## config.mk

```make
export PLATFORM = ihp-sg13g2
export DESIGN_NAME = cplx_result_reader_flat
export DESIGN_NICKNAME = d
export VERILOG_FILES = /design/src/rtl/cplx_pkg.sv /design/src/rtl/cplx_result_reader_if.sv /design/src/rtl/rb_fifo2.sv /design/src/rtl/cplx_result_reader.sv /design/src/flat_wrapper.sv
export SDC_FILE = /design/constraint.sdc
export NUM_CORES = 1
export LEC_CHECK = 0
export ABC_AREA = 1
export BUFFER_PORTS_ARGS = -buffer_cell sg13g2_buf_4
export CAP_MARGIN = 5
export CORE_MARGIN = 20
export CORE_UTILIZATION = 30
export DETAILED_ROUTE_END_ITERATION = 6
export GPL_ROUTABILITY_DRIVEN = 0
export PLACE_DENSITY = 0.6
export SYNTH_ARGS = -nofsm -noshare
export SYNTH_HDL_FRONTEND = slang
export SYNTH_HIERARCHICAL = 1
export SYNTH_SLANG_ARGS = --single-unit
```

## constraint.sdc

```tcl
create_clock -name clk -period 1.6 [get_ports clk]
set_input_delay 0.08 -clock clk [delete_from_list [all_inputs] [get_ports clk]]
set_output_delay 0.08 -clock clk [all_outputs]
set_load 0.02 [all_outputs]
```

## src/rtl/cplx_pkg.sv

```systemverilog
// Shared definitions for the complex result reader: Q11.21 sample type,
// reader FSM states and the positive saturation limit used by the magnitude path.
package cplx_pkg;

  localparam int SAMPLE_W = 32;

  typedef logic signed [SAMPLE_W-1:0] q11_21_t;

  localparam q11_21_t Q_SAT_MAX = 32'sh7FFF_FFFF;

  typedef enum logic [1:0] {
    ST_IDLE  = 2'd0,
    ST_RUN   = 2'd1,
    ST_DRAIN = 2'd2
  } rd_state_e;

  // |a| + |b| clamped to Q_SAT_MAX; |most negative| is exact as an unsigned magnitude
  function automatic q11_21_t q_abs_sum_sat(input q11_21_t a, input q11_21_t b);
    logic [SAMPLE_W-1:0] ua;
    logic [SAMPLE_W-1:0] ub;
    logic [SAMPLE_W-1:0] mag_a;
    logic [SAMPLE_W-1:0] mag_b;
    logic [SAMPLE_W:0]   sum;
    ua    = a;
    ub    = b;
    mag_a = ua[SAMPLE_W-1] ? (~ua + 32'd1) : ua;
    mag_b = ub[SAMPLE_W-1] ? (~ub + 32'd1) : ub;
    sum   = {1'b0, mag_a} + {1'b0, mag_b};
    if (sum > {1'b0, Q_SAT_MAX}) begin
      q_abs_sum_sat = Q_SAT_MAX;
    end else begin
      q_abs_sum_sat = q11_21_t'(sum[SAMPLE_W-1:0]);
    end
  endfunction

endpackage

```

## src/rtl/cplx_result_reader_if.sv

```systemverilog
// Output element stream of the complex result reader (valid/ready handshake).
// out_mag exists only when RB_MAG_EN is defined.
interface cplx_result_reader_if #(
  parameter int NBIT  = 32,
  parameter int IDX_W = 4
);
  logic                   out_valid;
  logic                   out_ready;
  logic signed [NBIT-1:0] out_real;
  logic signed [NBIT-1:0] out_imag;
  logic [IDX_W-1:0]       out_idx;
  logic                   out_last;
`ifdef RB_MAG_EN
  logic [NBIT-1:0]        out_mag;
`endif

  modport master (
    output out_valid, out_real, out_imag, out_idx, out_last,
`ifdef RB_MAG_EN
    output out_mag,
`endif
    input  out_ready
  );

  modport slave (
    input  out_valid, out_real, out_imag, out_idx, out_last,
`ifdef RB_MAG_EN
    input  out_mag,
`endif
    output out_ready
  );
endinterface

```

## src/rtl/rb_fifo2.sv

```systemverilog
// Two-entry valid/ready FIFO. A simultaneous push and pop leaves occupancy unchanged;
// the head entry is never overwritten, so the output holds steady while stalled.
module rb_fifo2 #(
  parameter int W = 8
) (
  input  logic         clk,
  input  logic         rst,
  input  logic         i_valid,
  output logic         o_ready,
  input  logic [W-1:0] i_data,
  output logic         o_valid,
  input  logic         i_ready,
  output logic [W-1:0] o_data,
  output logic [1:0]   o_count
);

  logic [W-1:0] r_mem [2];
  logic         r_wptr;
  logic         r_rptr;
  logic [1:0]   r_count;
  logic         w_push;
  logic         w_pop;

  assign o_ready = (r_count != 2'd2);
  assign o_valid = (r_count != 2'd0);
  assign o_data  = r_mem[r_rptr];
  assign o_count = r_count;
  assign w_push  = i_valid && o_ready;
  assign w_pop   = o_valid && i_ready;

  always_ff @(posedge clk) begin
    if (!rst) begin
      r_mem[0] <= '0;
      r_mem[1] <= '0;
      r_wptr   <= 1'b0;
      r_rptr   <= 1'b0;
      r_count  <= 2'd0;
    end else begin
      if (w_push) begin
        r_mem[r_wptr] <= i_data;
        r_wptr        <= ~r_wptr;
      end
      if (w_pop) begin
        r_rptr <= ~r_rptr;
      end
      case ({w_push, w_pop})
        2'b10:   r_count <= r_count + 2'd1;
        2'b01:   r_count <= r_count - 2'd1;
        default: r_count <= r_count;
      endcase
    end
  end

endmodule

```

## src/rtl/cplx_result_reader.sv

```systemverilog
// Reads a DIM x DIM complex result frame from the real/imag RAMs and streams it out
// in row-major order. Define RB_MAG_EN to add a saturated |re|+|im| output (out_mag).
module cplx_result_reader
  import cplx_pkg::*;
#(
  parameter int DIM        = 3,
  parameter int NBIT       = 32,
  parameter int ADDR_WIDTH = 4
) (
  input  logic                   clk,
  input  logic                   rst,
  input  logic                   start,
  output logic                   busy,
  output logic                   done,
  output logic [ADDR_WIDTH-1:0]  ram_addr,
  input  logic signed [NBIT-1:0] q_real,
  input  logic signed [NBIT-1:0] q_imag,
  cplx_result_reader_if.master   strm
);

  localparam int NELEM  = DIM * DIM;
  localparam int IDX_W  = $clog2(NELEM);
  localparam int OFF_IM = 1 + IDX_W;
  localparam int OFF_RE = OFF_IM + NBIT;
`ifdef RB_MAG_EN
  localparam int OFF_MAG = OFF_RE + NBIT;
  localparam int ENTRY_W = OFF_MAG + NBIT;
`else
  localparam int ENTRY_W = OFF_RE + NBIT;
`endif
  localparam logic [ADDR_WIDTH-1:0] LAST_ADDR = ADDR_WIDTH'(NELEM - 1);
  localparam logic [IDX_W-1:0]      LAST_IDX  = IDX_W'(NELEM - 1);

  rd_state_e             r_state;
  rd_state_e             w_next;
  logic [ADDR_WIDTH-1:0] r_addr;
  logic                  r_inflight;
  logic [IDX_W-1:0]      r_infl_idx;
  logic                  r_busy;
  logic                  r_done;
  logic                  w_issue;
  logic                  w_frame_end;
  logic                  w_push;
  logic                  w_pop;
  logic                  w_fifo_ready;
  logic                  w_fifo_valid;
  logic [1:0]            w_count;
  logic [1:0]            w_occ_eff;
  logic [ENTRY_W-1:0]    w_push_data;
  logic [ENTRY_W-1:0]    w_head;

  // Entry packing: {mag?, real, imag, idx, last}; last is decided at push time
`ifdef RB_MAG_EN
  logic [NBIT-1:0] w_push_mag;
  assign w_push_mag  = NBIT'(q_abs_sum_sat(q11_21_t'(q_real), q11_21_t'(q_imag)));
  assign w_push_data = {w_push_mag, q_real, q_imag, r_infl_idx, (r_infl_idx == LAST_IDX)};
  assign strm.out_mag = w_head[OFF_MAG +: NBIT];
`else
  assign w_push_data = {q_real, q_imag, r_infl_idx, (r_infl_idx == LAST_IDX)};
`endif

  assign w_push    = r_inflight && w_fifo_ready;
  assign w_pop     = w_fifo_valid && strm.out_ready;
  // A pop this cycle frees a slot in time for the read issued now
  assign w_occ_eff = w_count - {1'b0, w_pop};

  rb_fifo2 #(.W(ENTRY_W)) u_fifo (
    .clk     (clk),
    .rst     (rst),
    .i_valid (w_push),
    .o_ready (w_fifo_ready),
    .i_data  (w_push_data),
    .o_valid (w_fifo_valid),
    .i_ready (strm.out_ready),
    .o_data  (w_head),
    .o_count (w_count)
  );

  assign strm.out_valid = w_fifo_valid;
  assign strm.out_last  = w_head[0];
  assign strm.out_idx   = w_head[1 +: IDX_W];
  assign strm.out_imag  = w_head[OFF_IM +: NBIT];
  assign strm.out_real  = w_head[OFF_RE +: NBIT];
  assign ram_addr       = r_addr;
  assign busy           = r_busy;
  assign done           = r_done;

  // State register
  always_ff @(posedge clk) begin
    if (!rst) begin
      r_state <= ST_IDLE;
    end else begin
      r_state <= w_next;
    end
  end

  // Next state, read issue and end-of-frame detection
  always_comb begin
    w_next      = r_state;
    w_issue     = 1'b0;
    w_frame_end = 1'b0;
    case (r_state)
      ST_IDLE: begin
        if (start) begin
          w_next = ST_RUN;
        end else begin
          w_next = ST_IDLE;
        end
      end
      ST_RUN: begin
        if (({1'b0, w_occ_eff} + {2'b00, r_inflight}) < 3'd2) begin
          w_issue = 1'b1;
          if (r_addr == LAST_ADDR) begin
            w_next = ST_DRAIN;
          end else begin
            w_next = ST_RUN;
          end
        end else begin
          w_next = ST_RUN;
        end
      end
      ST_DRAIN: begin
        if (w_pop && w_head[0]) begin
          w_next      = ST_IDLE;
          w_frame_end = 1'b1;
        end else begin
          w_next = ST_DRAIN;
        end
      end
      default: begin
        w_next = ST_IDLE;
      end
    endcase
  end

  // Address counter, in-flight tracking and status flags
  always_ff @(posedge clk) begin
    if (!rst) begin
      r_addr     <= '0;
      r_inflight <= 1'b0;
      r_infl_idx <= '0;
      r_busy     <= 1'b0;
      r_done     <= 1'b0;
    end else begin
      r_inflight <= w_issue;
      if (w_issue) begin
        r_infl_idx <= IDX_W'(r_addr);
      end else begin
        r_infl_idx <= r_infl_idx;
      end
      if ((r_state == ST_IDLE) && start) begin
        r_addr <= '0;
      end else if (w_issue && (r_addr != LAST_ADDR)) begin
        r_addr <= r_addr + 1'b1;
      end else begin
        r_addr <= r_addr;
      end
      r_busy <= (w_next != ST_IDLE);
      r_done <= w_frame_end;
    end
  end

endmodule

```

## src/flat_wrapper.sv

```systemverilog
// flat-port wrapper written by rule: the top's interface ports become plain ports
module cplx_result_reader_flat import cplx_pkg::*;
#(
  parameter int DIM        = 3,
  parameter int NBIT       = 32,
  parameter int ADDR_WIDTH = 4
)
  (clk, rst, start, busy, done, ram_addr, q_real, q_imag, strm_out_valid, strm_out_real, strm_out_imag, strm_out_idx, strm_out_last, strm_out_ready);
  cplx_result_reader_if #(.NBIT(NBIT), .IDX_W((4))) strm_i ();
  input  logic clk;
  input  logic rst;
  input  logic start;
  output logic busy;
  output logic done;
  output logic [ADDR_WIDTH-1:0] ram_addr;
  input  logic signed [NBIT-1:0] q_real;
  input  logic signed [NBIT-1:0] q_imag;
  output wire logic [$bits(strm_i.out_valid)-1:0] strm_out_valid;
  output wire logic [$bits(strm_i.out_real)-1:0] strm_out_real;
  output wire logic [$bits(strm_i.out_imag)-1:0] strm_out_imag;
  output wire logic [$bits(strm_i.out_idx)-1:0] strm_out_idx;
  output wire logic [$bits(strm_i.out_last)-1:0] strm_out_last;
  input wire logic [$bits(strm_i.out_ready)-1:0] strm_out_ready;
  assign strm_out_valid = strm_i.out_valid;
  assign strm_out_real = strm_i.out_real;
  assign strm_out_imag = strm_i.out_imag;
  assign strm_out_idx = strm_i.out_idx;
  assign strm_out_last = strm_i.out_last;
  assign strm_i.out_ready = strm_out_ready;
  cplx_result_reader #(.DIM(DIM), .NBIT(NBIT), .ADDR_WIDTH(ADDR_WIDTH)) u_core (.clk(clk), .rst(rst), .start(start), .busy(busy), .done(done), .ram_addr(ram_addr), .q_real(q_real), .q_imag(q_imag), .strm(strm_i));
endmodule
```

Word level (Yosys, flattened, before mapping):

Memories as Yosys holds them, arrays and structs flattened. A register that Yosys moved wholly into a read port is not among the register bits.
Index checks and enable logic that the tools add are counted.

* bits in registers: 17
* memory bits (writable): 138
* output and inout bits: 76
* memories: 1

* add/sub/neg operators: 5
* $lt $le $gt $ge: 1
* eq/ne operators: 8
* mux-type cells: 18
* bitwise operators: 3
* reductions and logical operators: 13

Memory list
* u_core.u_fifo.r_mem: depth 2, bits a word 69, read ports 1, clocked after memory_dff 1, wr ports 2, line rb_fifo2.sv:17 `logic [W-1:0] r_mem [2];`

Operators by type and width (count)
* $mux W69: 1
* $reduce_or A69 Y1: 1
* $mux W1: 12
* $eq A4 B4 Y1 const B: 2
* $logic_and A1 B1 Y1: 6
* $mux W2: 3
* $pmux W2 S3: 1
* $reduce_bool A2 Y1: 3
* $add A4 B1 Y4 const B: 1
* $eq A2 B1 Y1 const B: 2
* $eq A2 B2 Y1 const B: 2
* $ne A4 B4 Y1 const B: 1
* $pmux W2 S2: 1
* $add A2 B1 Y3: 1
* $lt A3 B2 Y1 const B: 1
* $not A1 Y1: 3
* $add A2 B1 Y2 const B: 1
* $logic_not A2 Y1: 1
* $ne A2 B2 Y1 const B: 1
* $reduce_and A2 Y1: 1
* $reduce_or A2 Y1: 1
* $sub A2 B1 Y2: 1
* $sub A2 B1 Y2 const B: 1

Logic depth before layout (Yosys ltp):

Gate-level depths: netlist of run 1.

* depth in word-level cells: 8
* depth in mapped cells: 14

Cells and area by module:

The synthesis of run 1 kept the hierarchy.

Modules (own cells, without submodules)
* rb_fifo2: times used 1, cells an instance 709, area each 12555.6 µm², sequential area each 7005.4 µm²
* cplx_result_reader: times used 1, cells an instance 87, area each 1241.0 µm², sequential area each 636.9 µm²

Worst setup path after synthesis of run 1:

OpenSTA, ideal clock, no wires.

* path type: reg2reg
* from: register u_core.u_fifo.r_count[0] (netlist: u_core/u_fifo/o_count[0])
* to: memory u_core/u_fifo/r_mem[0][41] in the netlist's numbering
* data arrival time: 1073 ps
* path slack: 409 ps
* cell stages (with the launch flop): 15
* buffers on the path: 4
* clock period less this slack: 1191 ps
* cells stage by stage: dfrbpq_1 -> inv_4 -> nand2_2 -> nand2_1 -> inv_1 -> inv_1 -> a21oi_2 -> nand2b_2 -> buf_4 -> nor2_2 -> buf_8 -> buf_16 -> buf_16 -> nand2_2 -> nand2_1

RTL lines
* from (decl): line rb_fifo2.sv:20 `logic [1:0] r_count;`
* from (signal assigned): line rb_fifo2.sv:47 `2'b10: r_count <= r_count + 2'd1;`
* from (signal assigned): line rb_fifo2.sv:48 `2'b01: r_count <= r_count - 2'd1;`
* from (signal assigned): line rb_fifo2.sv:49 `default: r_count <= r_count;`
* to (decl): line rb_fifo2.sv:17

==> results.txt, run 1 <==
At the worst endpoint, the required time is 1.52 ns. Of the available clock period, the critical path in the final layout requires 91.0%. The routed length on Metal3 came out at 13500 µm. The number of antenna violations at the first check in global routing came out at 0. The run finished, with violations left. The floorplan step defined a die boundary enclosing 0.0647 mm².

The library cells used most frequently in the layout, excluding fill and tap cells, are 342 x sg13g2_nand2_1, 156 x sg13g2_tiehi, 155 x sg13g2_dfrbpq_1, 145 x sg13g2_buf_4, 79 x sg13g2_nand3_1. The switching power as a share of total power is 16.8%. The tools report the number of nets in the layout as 1308. Before antenna repair, the detailed router went through 4 iterations.

In the global route stage, overall resource usage came out at 5.99%. Data arrival time of the critical path: 1.38 ns. Setup repair after global routing left no endpoint under its margin.

The post-route netlist has 20.6% of its cells at a drive strength greater than 1. For this design the total switching power over the nets is 0.00177 W. In this design, the stage delay of the slowest critical-path cell is 0.26 ns.

The endpoint identified for the worst register-to-register timing path is u_core/r_infl_idx[0]. The tree is rooted in a sg13g2_buf_8. The number of cells on the worst reg-to-reg path is 9. The synthesized design contains 156 register bits.

The initial utilization of the core area, before any placement, comes to 30.4%. TritonCTS built the clock tree. In the routed layout, each cell is associated on average with a via count of 4.84.

The total overflow left after global routing is 0. The tools report the wire length of the first global-routing pass as 45100 µm. Summed over all cells, the static leakage comes to 1760 nW. The checks that failed: fanout limit. The count of nets left with antenna violations once routing finished came out at 0. Metal2 routed wirelength after detailed routing: 15000 µm. The max-fanout violation count is 1. In this run the worst hold path is classified as input pin to flip-flop. Buffers inserted during clock tree synthesis total 49. Highest metal layer used by the detailed router: Metal4. The worst pin sits at a relative slew slack of 88.1%.

Yosys printed 5 warnings. The tools report the total via count in the routed design as 6009. The critical setup path kind was flip-flop to primary output. After synthesis, the mean cell area works out to 17.3 µm². The startpoint identified for the worst register-to-register timing path is u_core/u_fifo/o_count[1]. The tools report the total clock sinks as 156. The number of H-tree branching levels came out at 5.

144 I/O pins were placed. The share of the Yosys chip area taken by registers is 55.4%. For the Metal4 layer wire length in the routed design, the log shows 86 µm. At the placement stage, the worst setup path has a slack of 0.195 ns. Once placement finished, the instance area stood at 0.0169 mm². Most common cell after layout, fill and taps aside: sg13g2_nand2_1.

The combinational share of power is 7.3%. Setup slack on the worst reg-to-reg path comes out at 0.18 ns. The tools report the final instance area as 0.0195 mm². The synthesized netlist devotes 0.210% of its cell area to XOR and XNOR gates. At the pin with the least slew margin, the transition time is 0.297 ns. The tools report the sink of the worst hold path as u_core/u_fifo/r_mem[0][46]. Between clock sinks in the finished design, the worst skew comes to 0.00355 ns.

The die height was 254 µm; the share of power burned in the clock network was 40.9%. The tools report the number of inserted diodes as 0. The tools report the half-perimeter wire length after detailed placement as 21700 µm. No sink is reached through more buffers than the 3 on the longest clock path.

The run gives 0.0138 mm² as the total standard cell area after synthesis. Clock-pin slew was measured on the worst setup and hold paths at 0.03 ns. By area, the combinational part of the netlist is dominated by simple AND/OR/NAND/NOR gates.

Setup violations remaining at the end of the flow were counted as 0. In this run the post-CTS setup repair buffer count came out at 0. The run gives 0.144 ns as the post-layout worst setup margin.

The worst hold path startpoint is q_real[9]. The average wire length per cell after detail routing works out to 23.1 µm. Registers are responsible for 51.8% of the overall power. The post-detailed-route DRC marker count was 0. STA classifies the critical path startpoint as a flip-flop. The logs give 56 for the floorplan row count and 17 for the largest net degree at the start of global routing. The worst setup path is captured at a primary output. The final-report max-slew violation count came out at 0. The number of maximum-capacitance violations is 0, and the total wirelength of the detailed-routed design is 28600 µm. The run gives 0.00688 V as the maximum resistive drop on vdd. The slowest stage of the critical path belongs to the cell sg13g2_dfrbpq_2.

The number of hold-slack violations in the final timing report was 0. The distinct cell type count of the synthesized netlist came out at 27. Synthesis produced 796 cells. The run gives 6682 as the number of global-route vias before repair. Walking the worst path, the cells encountered are buf_2, buf_1, mux2_1, buf_4. The complex-gate fraction of the synthesized area was 0.829%; the clock insertion delay at the later pin of the skew report was 0.37 ns. Fill cells in the final layout number 2697. In this run, the number of DRC markers left after iteration 0 of detailed routing was 167. Port buffering added 143 buffers.

Across the placement rows, the number of tap cells is 0. Setup total negative slack on the finished layout was measured at 0 ns. The floorplan step set the die width to 254 µm. The fmax is 0.687 GHz, and the power density of the placed cells is 542 mW/mm². Counting instances, the worst hold path has a depth of 4.

For the finished layout, the period the worst path requires is 1.46 ns. Multiplexer cells account for 9.07% of the synthesized area. The area share of and/or/nand/nor cells after synthesis came out at 27.9%. The region available for standard cell placement spans 0.0453 mm². Relative to the synthesized area, the layout overhead comes to 41.3%. Internal power comes to 0.00880 W.

The critical-path maximum fanout came out at 8.
==> power groups by stage <==
stage / sequential, W / clock (W) / combinational [W]
2_1_floorplan: 0.00550 / 0 / 0.000396
3_3_place_gp: 0.00552 / 0 / 0.000669
3_5_place_dp: 0.00552 / 0 / 0.000670
4_1_cts: 0.00547 / 0.00440 / 0.000777
5_1_grt: 0.00548 / 0.00459 / 0.000846
6_report: 0.00547 / 0.00433 / 0.000772
==> Yosys cell counts <==
library cell,instances,area (µm²)
sg13g2_nor2_1,15,109
sg13g2_nor2b_1,2,18.1
sg13g2_nand2_2,33,359
sg13g2_nand4_1,1,10.9
sg13g2_xnor2_1,2,29.0
sg13g2_inv_4,2,21.8
sg13g2_buf_1,19,138
sg13g2_a21oi_1,7,63.5
sg13g2_dfrbpq_1,156,7640
sg13g2_nor4_1,3,32.7
sg13g2_inv_1,18,98.0
sg13g2_buf_4,2,29.0
sg13g2_buf_2,10,90.7
sg13g2_o21ai_1,4,36.3
sg13g2_nor2b_2,2,25.4
sg13g2_nor3_2,1,16.3
sg13g2_nand3_1,79,717
sg13g2_nor2_2,4,43.5
sg13g2_buf_8,14,330
sg13g2_a21oi_2,1,14.5
sg13g2_nand2_1,342,2480
sg13g2_nand2b_2,1,14.5
sg13g2_nand2b_1,1,9.07
sg13g2_nor3_1,2,18.1
sg13g2_mux2_1,69,1250
sg13g2_tiehi,2,14.5
sg13g2_buf_16,4,181
==> metal layers <==
layer / vias up / track usage, %
Metal5: - / 0
Metal4: 0 / 0
Metal3: 24 / 10.4
Metal2: 2581 / 13.9
Metal1: 3404 / -
==> flip-flops by register name (all words and copies together), names as in the netlist, named ones only <==
| register | flops |
|---|---|
| u_core/r_state | 2 |
| u_core/busy | 1 |
| u_core/r_inflight | 1 |
| u_core/r_infl_idx | 4 |
| u_core/u_fifo/o_count | 2 |
| u_core/ram_addr | 4 |
| u_core/done | 1 |
| u_core/u_fifo/r_wptr | 1 |
| u_core/u_fifo/r_rptr | 1 |
| u_core/u_fifo/r_mem | 138 |
==> critical path: cells and delay by family, from the launching register on <==
family,cells,cell delay [ns]
buffers and inverters,3,0.52
flip-flops,1,0.26
multiplexers,1,0.23
==> area by class of cell <==
| type | count | area (µm²) | share of cell area [%] |
|---|---|---|---|
| timing repair buffer | 288 | 3820 | 19.6 |
| clock buffer | 49 | 1500 | 7.71 |
| sequential | 156 | 7640 | 39.2 |
| tie | 156 | 1130 | 5.81 |
| multi-input combinational | 569 | 5250 | 26.9 |
| inverter | 20 | 120 | 0.614 |
| clock inverter | 4 | 21.8 | 0.112 |
==> cell families (layout without fill, tap and decap cells) <==
group           count (synthesis)  count (layout)
buf+inv                        69             361
flops                         156             156
other cells                     2             156
mux                            69              69
simple gates                  486             486
xor+xnor                        2               2
compound gates                 12              12
==> worst max path at each step <==
stage,endpoint,depth (start not counted),startpoint
after floorplan,u_core/u_fifo/r_mem[0][41],14,u_core/u_fifo/o_count[0]
after global placement,u_core/u_fifo/r_mem[0][35],12,u_core/u_fifo/o_count[1]
after detailed placement,u_core/r_infl_idx[0],9,u_core/u_fifo/o_count[1]
after CTS,strm_out_real[15],4,flip-flop
after global routing,strm_out_real[15],4,flip-flop
final,strm_out_real[15],4,flip-flop
==> stage by stage <==
stage               hold WS, ns  utilization [%]  total power, W  cells
floorplan                 0.167                -         0.00590    950
global placement          0.245             37.2         0.00619   1122
detailed placement        0.245             37.2         0.00619   1122
CTS                       0.221             43.0          0.0106   1242
global route              0.232             43.0          0.0109   1242
finish                    0.251             43.0          0.0106   1242
==> timing repair <==
action,CTS,global route
hold buffers,67,0
hold endpoints to repair,135,0
setup endpoints to repair,7,0
gates resized for setup,1,0
Power figures use the tool's default switching activity.
==> run 2, diff against run 1 <==
- PLACE_DENSITY: 0.6 -> 0.44
- clock period: 1.6 -> 1.75 ns (I/O delays scaled with it)
==> run 2 against run 1 <==
The flow still finishes with violations (fanout limit). Critical path depth unchanged. Clock skew increased by 0.0036 ns. Global-route usage increased by 0.099 points. Wire length is 2.0% higher.
==> results.txt, run 2 (synthesis results as in run 1) <==
The flow ran to the end, but the final reports show violations. The checks that failed: fanout limit. For the detailed-router iteration count before antenna repair, the log shows 4. Broken down by cell family, the worst path's largest delay share belongs to buffers and inverters. Across the VDD grid, the largest voltage drop is 0.0162 V.

The initial utilization of the core area, before any placement, comes to 30.4%. The worst path needs 1.53 ns of the cycle, external delays included. The first-iteration detailed-routing DRC count is 137.

The number of buffers and inverters on the critical path is 3. For this run, the total global-route usage over all layers was measured as 6.09%. The first global-routing pass estimated 45100 µm of wire. Setup violations remaining at the end of the flow were counted as 0. Net switching is 16.7% of the power. The highest-delay cell along the critical path was sg13g2_dfrbpq_1. The average wire length per cell after detail routing is 23.6 µm, and the post-route clock skew is 0.00714 ns. Path depth of the worst reg2reg path: 12. The clock insertion delay at the later pin of the skew report was 0.37 ns; the post-detailed-route via-to-cell ratio was 4.83. The library cell used most frequently in the layout, excluding fill and tap cells, is sg13g2_nand2_1. The total wirelength of the detailed-routed design is 29200 µm, and the post-layout worst setup margin is 0.218 ns.

The final instance area is 0.0195 mm². The tools report the end of the worst register-to-register path as u_core/u_fifo/r_mem[0][30]. For the max-fanout violation count, the log shows 1. The register with the highest flop count was u_core/u_fifo/r_mem. Timing would allow up to 0.653 GHz. The internal power of the cells totals 0.00805 W. For the pin with the worst max-slew slack, the measured transition is 0.337 ns. Across the run, the number of max-cap violations was 0. In this run the deepest clock path goes through 3 buffers.

Worst hold path cell count: 4. Critical-path maximum fanout: 8. The ratio of final minimum period to clock period was 87.5%. For the worst setup path, the data arrival time is 1.44 ns. The register with the most flip-flops in the layout has 138 of them. From left edge to right edge, the die measures 254 µm. The power density of the placed cells was 496 mW/mm²; the share of final-layout standard cells stronger than drive strength 1 was 20.6%. The detail route stage leaves a number of antenna-violating nets equal to 0. The net count of the finished layout is 1301.

Row generation in the floorplan step produced 56 rows. Buffers placed on the I/O ports in this run total 143. In this run the critical register-to-register path is launched from u_core/u_fifo/o_count[0]. The category of the worst setup path launch point is a flip-flop.

The number of hold-slack violations in the final timing report came out at 0. The net switching power of the design came out at 0.00162 W. After clock tree synthesis, the clock-pin slew on the worst setup and hold paths is 0.03 ns. The logs give 0 for the post-detailed-route DRC marker count and 22200 µm for the half-perimeter wire length after detailed placement. Summed over all cells, the static leakage comes to 1740 nW. Post-CTS timing repair inserted 0 buffers for setup. The final route contains 5969 vias.

Sequential cells account for 51.8% of the total power. The clock drives 156 sinks. The tools report the area enclosed by the die boundary as 0.0647 mm². The tools report the relative max-transition margin as 86.6%. In the layout the commonest cells are 342 x sg13g2_nand2_1, 156 x sg13g2_dfrbpq_1, 156 x sg13g2_tiehi, 147 x sg13g2_buf_4, 79 x sg13g2_nand3_1. The combinational share of power is 7.3%, and the share of power burned in the clock network is 40.9%. The final-report max-slew violation count is 0, and the critical path's largest stage delay is 0.34 ns.

Setup slack on the worst reg-to-reg path comes out at 0.23 ns. In this run the most critical hold path is launched from q_real[6]. Before CTS, the worst setup slack after placement is 0.187 ns. The type of destination of the critical path was a primary output.

The logs give 49 for the total clock buffers created by CTS and 5 for the number of H-tree branching levels. TritonCTS built the clock tree. Entering global routing, the biggest net connects 17 pins. For the worst setup path, the data required time is 1.66 ns. For this design the top-level I/O count stands at 144. The remaining global-route overflow is 0, and the number of inserted diodes is 0.

The area growth from synthesis to layout is 41.1%. The tools report the well-tap cell count as 0. Summing all placed instances gives a cell area of 0.0168 mm².

For hold timing, the worst endpoint is u_core/u_fifo/r_mem[0][43]. The worst hold-check path type was input pin to flip-flop. The tools report the setup TNS as 0 ns. The tools report the buffer type at the clock tree root as sg13g2_buf_8. The signal on the critical path passes through buf_8, buf_1, mux2_1, buf_4. The critical path in this run is classified as flip-flop to primary output. The region available for standard cell placement spans 0.0453 mm². From bottom edge to top edge, the die measures 254 µm. Setup repair after global routing left no endpoint under its margin.

For the number of antenna violations at the first check in global routing, the log shows 0. For the number of global-route vias before repair, the log shows 6681.
## run 2: changes by cell type in the layout (fill, tap and decap cells not counted), sizes merged
cell,previous run,this run
buf,270,263
## run 2: layer usage
layer   global-route usage (%)  routed length (µm)  vias to the layer above
Metal1                       -                   -                     3392
Metal2                    13.3               14200                     2552
Metal3                    11.2               14900                       25
Metal4                       0                 110                        0
Metal5                       0                   0                        -
## run 2: timing repair
item	CTS	global route
hold buffers	67	0
endpoints found under the hold margin	131	0
gates resized for setup	0	0
## run 2: worst register-to-register path, stage delays in order, from the launching register on
cell and delay, ns:
sg13g2_dfrbpq_1 0.27, sg13g2_inv_4 0.07, sg13g2_nand2_2 0.04, sg13g2_nand2_1 0.05, sg13g2_inv_1 0.07, sg13g2_inv_1 0.05, sg13g2_a21oi_2 0.08, sg13g2_nand2b_2 0.10
sg13g2_nor2_2 0.24, sg13g2_buf_2 0.20, sg13g2_buf_4 0.14, sg13g2_nand2_1 0.06, sg13g2_nand2_1 0.04
## run 2: worst max-delay path by stage
| stage | startpoint | endpoint | slack (ns) | cells after the start |
|---|---|---|---|---|
| floorplan | u_core/u_fifo/o_count[0] | u_core/u_fifo/r_mem[0][41] | 0.56 | 14 |
| global placement | u_core/u_fifo/o_count[0] | u_core/u_fifo/r_mem[0][38] | 0.21 | 11 |
| detailed placement | u_core/u_fifo/o_count[0] | u_core/u_fifo/r_mem[0][31] | 0.19 | 11 |
| CTS | flip-flop | strm_out_real[11] | 0.15 | 4 |
| global route | u_core/u_fifo/o_count[0] | u_core/u_fifo/r_mem[0][30] | 0.02 | 12 |
| finish | flip-flop | strm_out_real[10] | 0.22 | 4 |
## run 2: layout make-up
cell class                 instances  area, µm²
fill                            2804      25800
sequential                       156       7640
multi-input combinational        569       5250
timing repair buffer             281       3800
clock buffer                      49       1500
tie                              156       1130
inverter                          20        120
clock inverter                     4       21.8
## run 2: power groups by stage
stage	sequential, W	clock [W]	combinational, W
3_3_place_gp	0.00505	0	0.000620
4_1_cts	0.00501	0.00405	0.000715
5_1_grt	0.00501	0.00422	0.000775
2_1_floorplan	0.00503	0	0.000362
6_report	0.00501	0.00396	0.000702
3_5_place_dp	0.00505	0	0.000617
## run 2: stage by stage
step / cells / total power, W / hold slack, ns / util, %
final: 1235 / 0.00967 / 0.261 / 43.0
after global routing: 1235 / 0.0100 / 0.231 / 43.0
after CTS: 1235 / 0.00977 / 0.224 / 43.0
after detailed placement: 1115 / 0.00567 / 0.253 / 37.2
after global placement: 1115 / 0.00567 / 0.251 / 37.2
after floorplan: 950 / 0.00539 / 0.175 / -
==> run 3, diff against run 2 <==
- ABC_AREA: 1 -> not set
==> run 3 against run 2 <==
The run still ends with fanout limit unresolved. Design area increased by 5.0%. Synthesized area increased by 6.5%. Global-route usage decreased by 0.44 points. Worst setup slack improved by 0.0075 ns. Non-clock buffer count increased by 7. Worst hold slack got worse by 0.24 ns. Clock skew increased by 0.00050 ns. Clock power about the same. Sequential power about the same. Critical path depth unchanged.
==> results.txt, run 3 <==
The flow ran to the end, but the final reports show violations. The checks that failed: fanout limit. Leaving out fill and tap cells, the most frequent cell in the layout is sg13g2_and2_1. Before antenna repair, the detailed router went through 4 iterations. Together, buffers and inverters on the worst path number 3. Derived from the worst setup path, the maximum achievable clock frequency is 0.656 GHz. For this run, the register share of the synthesized area comes to 52.0%. After the first detailed-routing iteration, the DRC count stood at 175. The smallest clock period supported by the final layout is computed as 1.52 ns. From left edge to right edge, the die measures 261 µm.

The repair_antennas step left the layout with diodes totalling 0. The leading register cell type out of synthesis is sg13g2_dfrbpq_1. Max-fanout violation count: 1. In the final layout, the share of cells above drive strength 1 is 18.1%.

The remaining global-route overflow came out at 0. Walking the worst path, the cells encountered are buf_1, buf_1, mux2_1, buf_4. The synthesized design spends more area on one cell type than any other, namely sg13g2_dfrbpq_1. The ratio of final minimum period to clock period was 87.1%. After synthesis, the cell types taking the most area are sg13g2_dfrbpq_1 52%, sg13g2_mux2_1 26%, sg13g2_and2_1 13%, sg13g2_buf_1 1.3%, sg13g2_buf_8 1.3%. The flip-flop count of the largest register after layout came out at 138. The critical path runs through a total of 4 cells. The cell area that synthesis handed to floorplanning was 0.0147 mm².

The top cell types in the final layout, fill and taps aside, are 210 x sg13g2_and2_1, 209 x sg13g2_mux2_1, 156 x sg13g2_dfrbpq_1, 156 x sg13g2_tiehi, 144 x sg13g2_buf_4. In this design, the critical path's most frequently occurring cell is sg13g2_buf_1. In the global route stage, overall resource usage came out at 5.65%. The run gives 0 as the number of antenna violations at the first check in global routing. During tapcell insertion the tool placed 0 well taps.

The tightest hold margin is 0.0245 ns. The dominant delay contributor by cell family on the critical path was buffers and inverters. The logs give 0 for the final-report max-slew violation count and 0.32 ns for the worst setup slack for register-to-register paths. The tools report the end of the worst register-to-register path as u_core/u_fifo/r_mem[0][53]. The largest buffer count on any clock path was 3. The run gives 142 µm as the Metal4 layer wire length in the routed design.

The slew at the pin closest to its max-slew limit is 0.384 ns, and the number of instances in the synthesized netlist is 702. The total clock buffers created by CTS was 49. The number of H-tree branching levels came out at 5.

The filler cells instantiated in the layout total 2921. Max-cap violations in this run came to 0. Multiplexer cells account for 25.9% of the synthesized area. On the worst path, the slowest cell contributes a delay of 0.26 ns. The completed layout was analyzed and its total power is 0.00969 W. The floorplan has 57 rows.

For this run, the post-layout net count is 1212. Dividing total power by cell area gives a power density of 474 mW/mm². Counting flops per register, the top entry is u_core/u_fifo/r_mem.

The cell sitting at the root of the clock tree is a sg13g2_buf_8. Each instance of the synthesized netlist takes up on average 20.9 µm². The detailed router put a total of 15000 µm of wire on Metal2. After synthesis, the most frequently instantiated cells are 210 x sg13g2_and2_1, 209 x sg13g2_mux2_1, 156 x sg13g2_dfrbpq_1.

Of all nets on the critical path, the largest fanout is 8. For the worst setup path, the data arrival time is 1.44 ns. Dividing the detail-routed wire length by the instance count gives 25.0 µm.

Setup repair after global routing left no endpoint under its margin. The fraction of synthesized cell area in xor and xnor cells works out to 0.198%. For the area enclosed by the die boundary, the log shows 0.0683 mm². Once detail routing completed, the nets flagged for antenna violations numbered 0. Measured against its own limit, the worst slew margin works out to 84.7%.

VDD sags by at most 0.00675 V. STA classifies the critical path endpoint as a primary output. The analysis attributes to cell leakage a power of 1830 nW. The run gives 0.226 ns as the post-layout worst setup margin. The setup TNS is 0 ns. After detailed routing, the number of vias per cell comes to 4.97. Counting cells, the worst reg-to-reg path comes to 6.

Capturing element of the worst setup path: strm_out_real[2]. Post-CTS setup repair buffer count: 0. The later pin in the worst-skew pair is clocked with a latency of 0.37 ns. Clock-pin slew was measured on the worst setup and hold paths at 0.03 ns. The first global-routing pass estimated 44700 µm of wire. Clock skew on the completed layout was measured at 0.00764 ns.

In this run the count of I/O pins placed on the die edge is 144. The count of input and output buffers is 143, and the half-perimeter wire length after detailed placement is 21700 µm. The die is 261 µm tall. Dominant cell by count in the synthesized netlist: sg13g2_and2_1.

Summed over all nets, wire length on Metal3 after detailed routing comes to 13500 µm. Cells fill 43.0% of the core in the end. The total wirelength of the detailed-routed design is 28600 µm, and the portion of synthesized cell area occupied by the leading cell type is 52.0%. The largest net degree at the start of global routing was 17; the setup-violating endpoint count in the final report was 0. The category of the worst setup path launch point was a flip-flop. The worst hold path belongs to the class input pin to flip-flop. The startpoint identified for the worst register-to-register timing path is u_core/u_fifo/o_count[1]. The critical setup path kind is flip-flop to primary output. Core region area: 0.0476 mm². The area growth from synthesis to layout is 39.1%. Area share of and/or/nand/nor cells after synthesis: 15.6%.

TritonCTS built the clock tree. Total clock sinks: 156. Counting flops and latches in the post-synthesis netlist gives 156.

STA puts the critical path data required time at 1.66 ns. During synthesis, Yosys emitted a total of 5 warnings. The initial utilization of the core area, before any placement, comes to 30.9%. In the routed design, unresolved DRC markers number 0. The synthesized netlist devotes 1.42% of its cell area to compound gates. Signal routing reaches up to Metal4.

Worst-case setup slack after placement: 0.276 ns. After synthesis, the netlist uses 32 different library cells. The number of hold-slack violations in the final timing report came out at 0.

For the number of global-route vias before repair, the log shows 6616. The largest family of logic cells by synthesized area is multiplexers. The run gives 5696 as the total via count in the routed design. Highest-delay cell along the critical path: sg13g2_buf_1.
## run 3: tightest hold or removal path, stage by stage
cell and delay, ns:
sg13g2_buf_4 0.06, sg13g2_and2_1 0.09, sg13g2_mux2_1 0.12
## run 3: power breakdown
part | total, W | switching (W) | internal [W]
clock network | 0.00394 | 0.00122 | 0.00272
logic | 0.000763 | 0.000320 | 0.000443
registers | 0.00499 | 0.0000327 | 0.00496
## run 3: worst min path at each step
stage | depth (start not counted) | from | end
after floorplan | 1 | rst | u_core/r_inflight
after global placement | 2 | u_core/r_state[1] | u_core/done
after detailed placement | 2 | u_core/r_infl_idx[1] | u_core/r_infl_idx[1]
after CTS | 3 | q_real[30] | u_core/u_fifo/r_mem[1][67]
after global routing | 3 | q_real[12] | u_core/u_fifo/r_mem[0][49]
final | 3 | q_real[30] | u_core/u_fifo/r_mem[1][67]
## run 3: kinds of logic after synthesis
kind of cell	count (synthesis)
buf+inv	59
simple gates	253
xor+xnor	2
mux	210
other cells	2
flops	156
compound gates	20
## run 3: timing repair
action / 4_1_cts / 5_1_grt
resized for setup: 0 / 2
endpoints found under the setup margin: 0 / 6
hold endpoints to repair: 127 / 0
hold buffers: 65 / 0
## run 3: routing by layer
| layer | global-route usage (%) | vias to the layer above |
|---|---|---|
| Metal5 | 0 | - |
| Metal4 | 0 | 0 |
| Metal3 | 9.76 | 12 |
| Metal2 | 13.2 | 2468 |
| Metal1 | - | 3216 |
## run 3: stage by stage
| stage | area (µm²) | instances |
|---|---|---|
| after CTS | 20400 | 1146 |
| after global routing | 20400 | 1146 |
| after floorplan | 15800 | 856 |
| final | 20400 | 1146 |
| after detailed placement | 17900 | 1028 |
| after global placement | 17900 | 1028 |
## run 3: area by class of cell
class | instances | area (µm²) | share of cell area [%]
clock buffers | 49 | 1500 | 7.36
clock inverters | 4 | 21.8 | 0.106
inverters | 8 | 49.0 | 0.240
multi-input cells | 485 | 6340 | 31.0
flip-flops and latches | 156 | 7640 | 37.4
tie cells | 156 | 1130 | 5.54
repair buffers | 288 | 3760 | 18.4
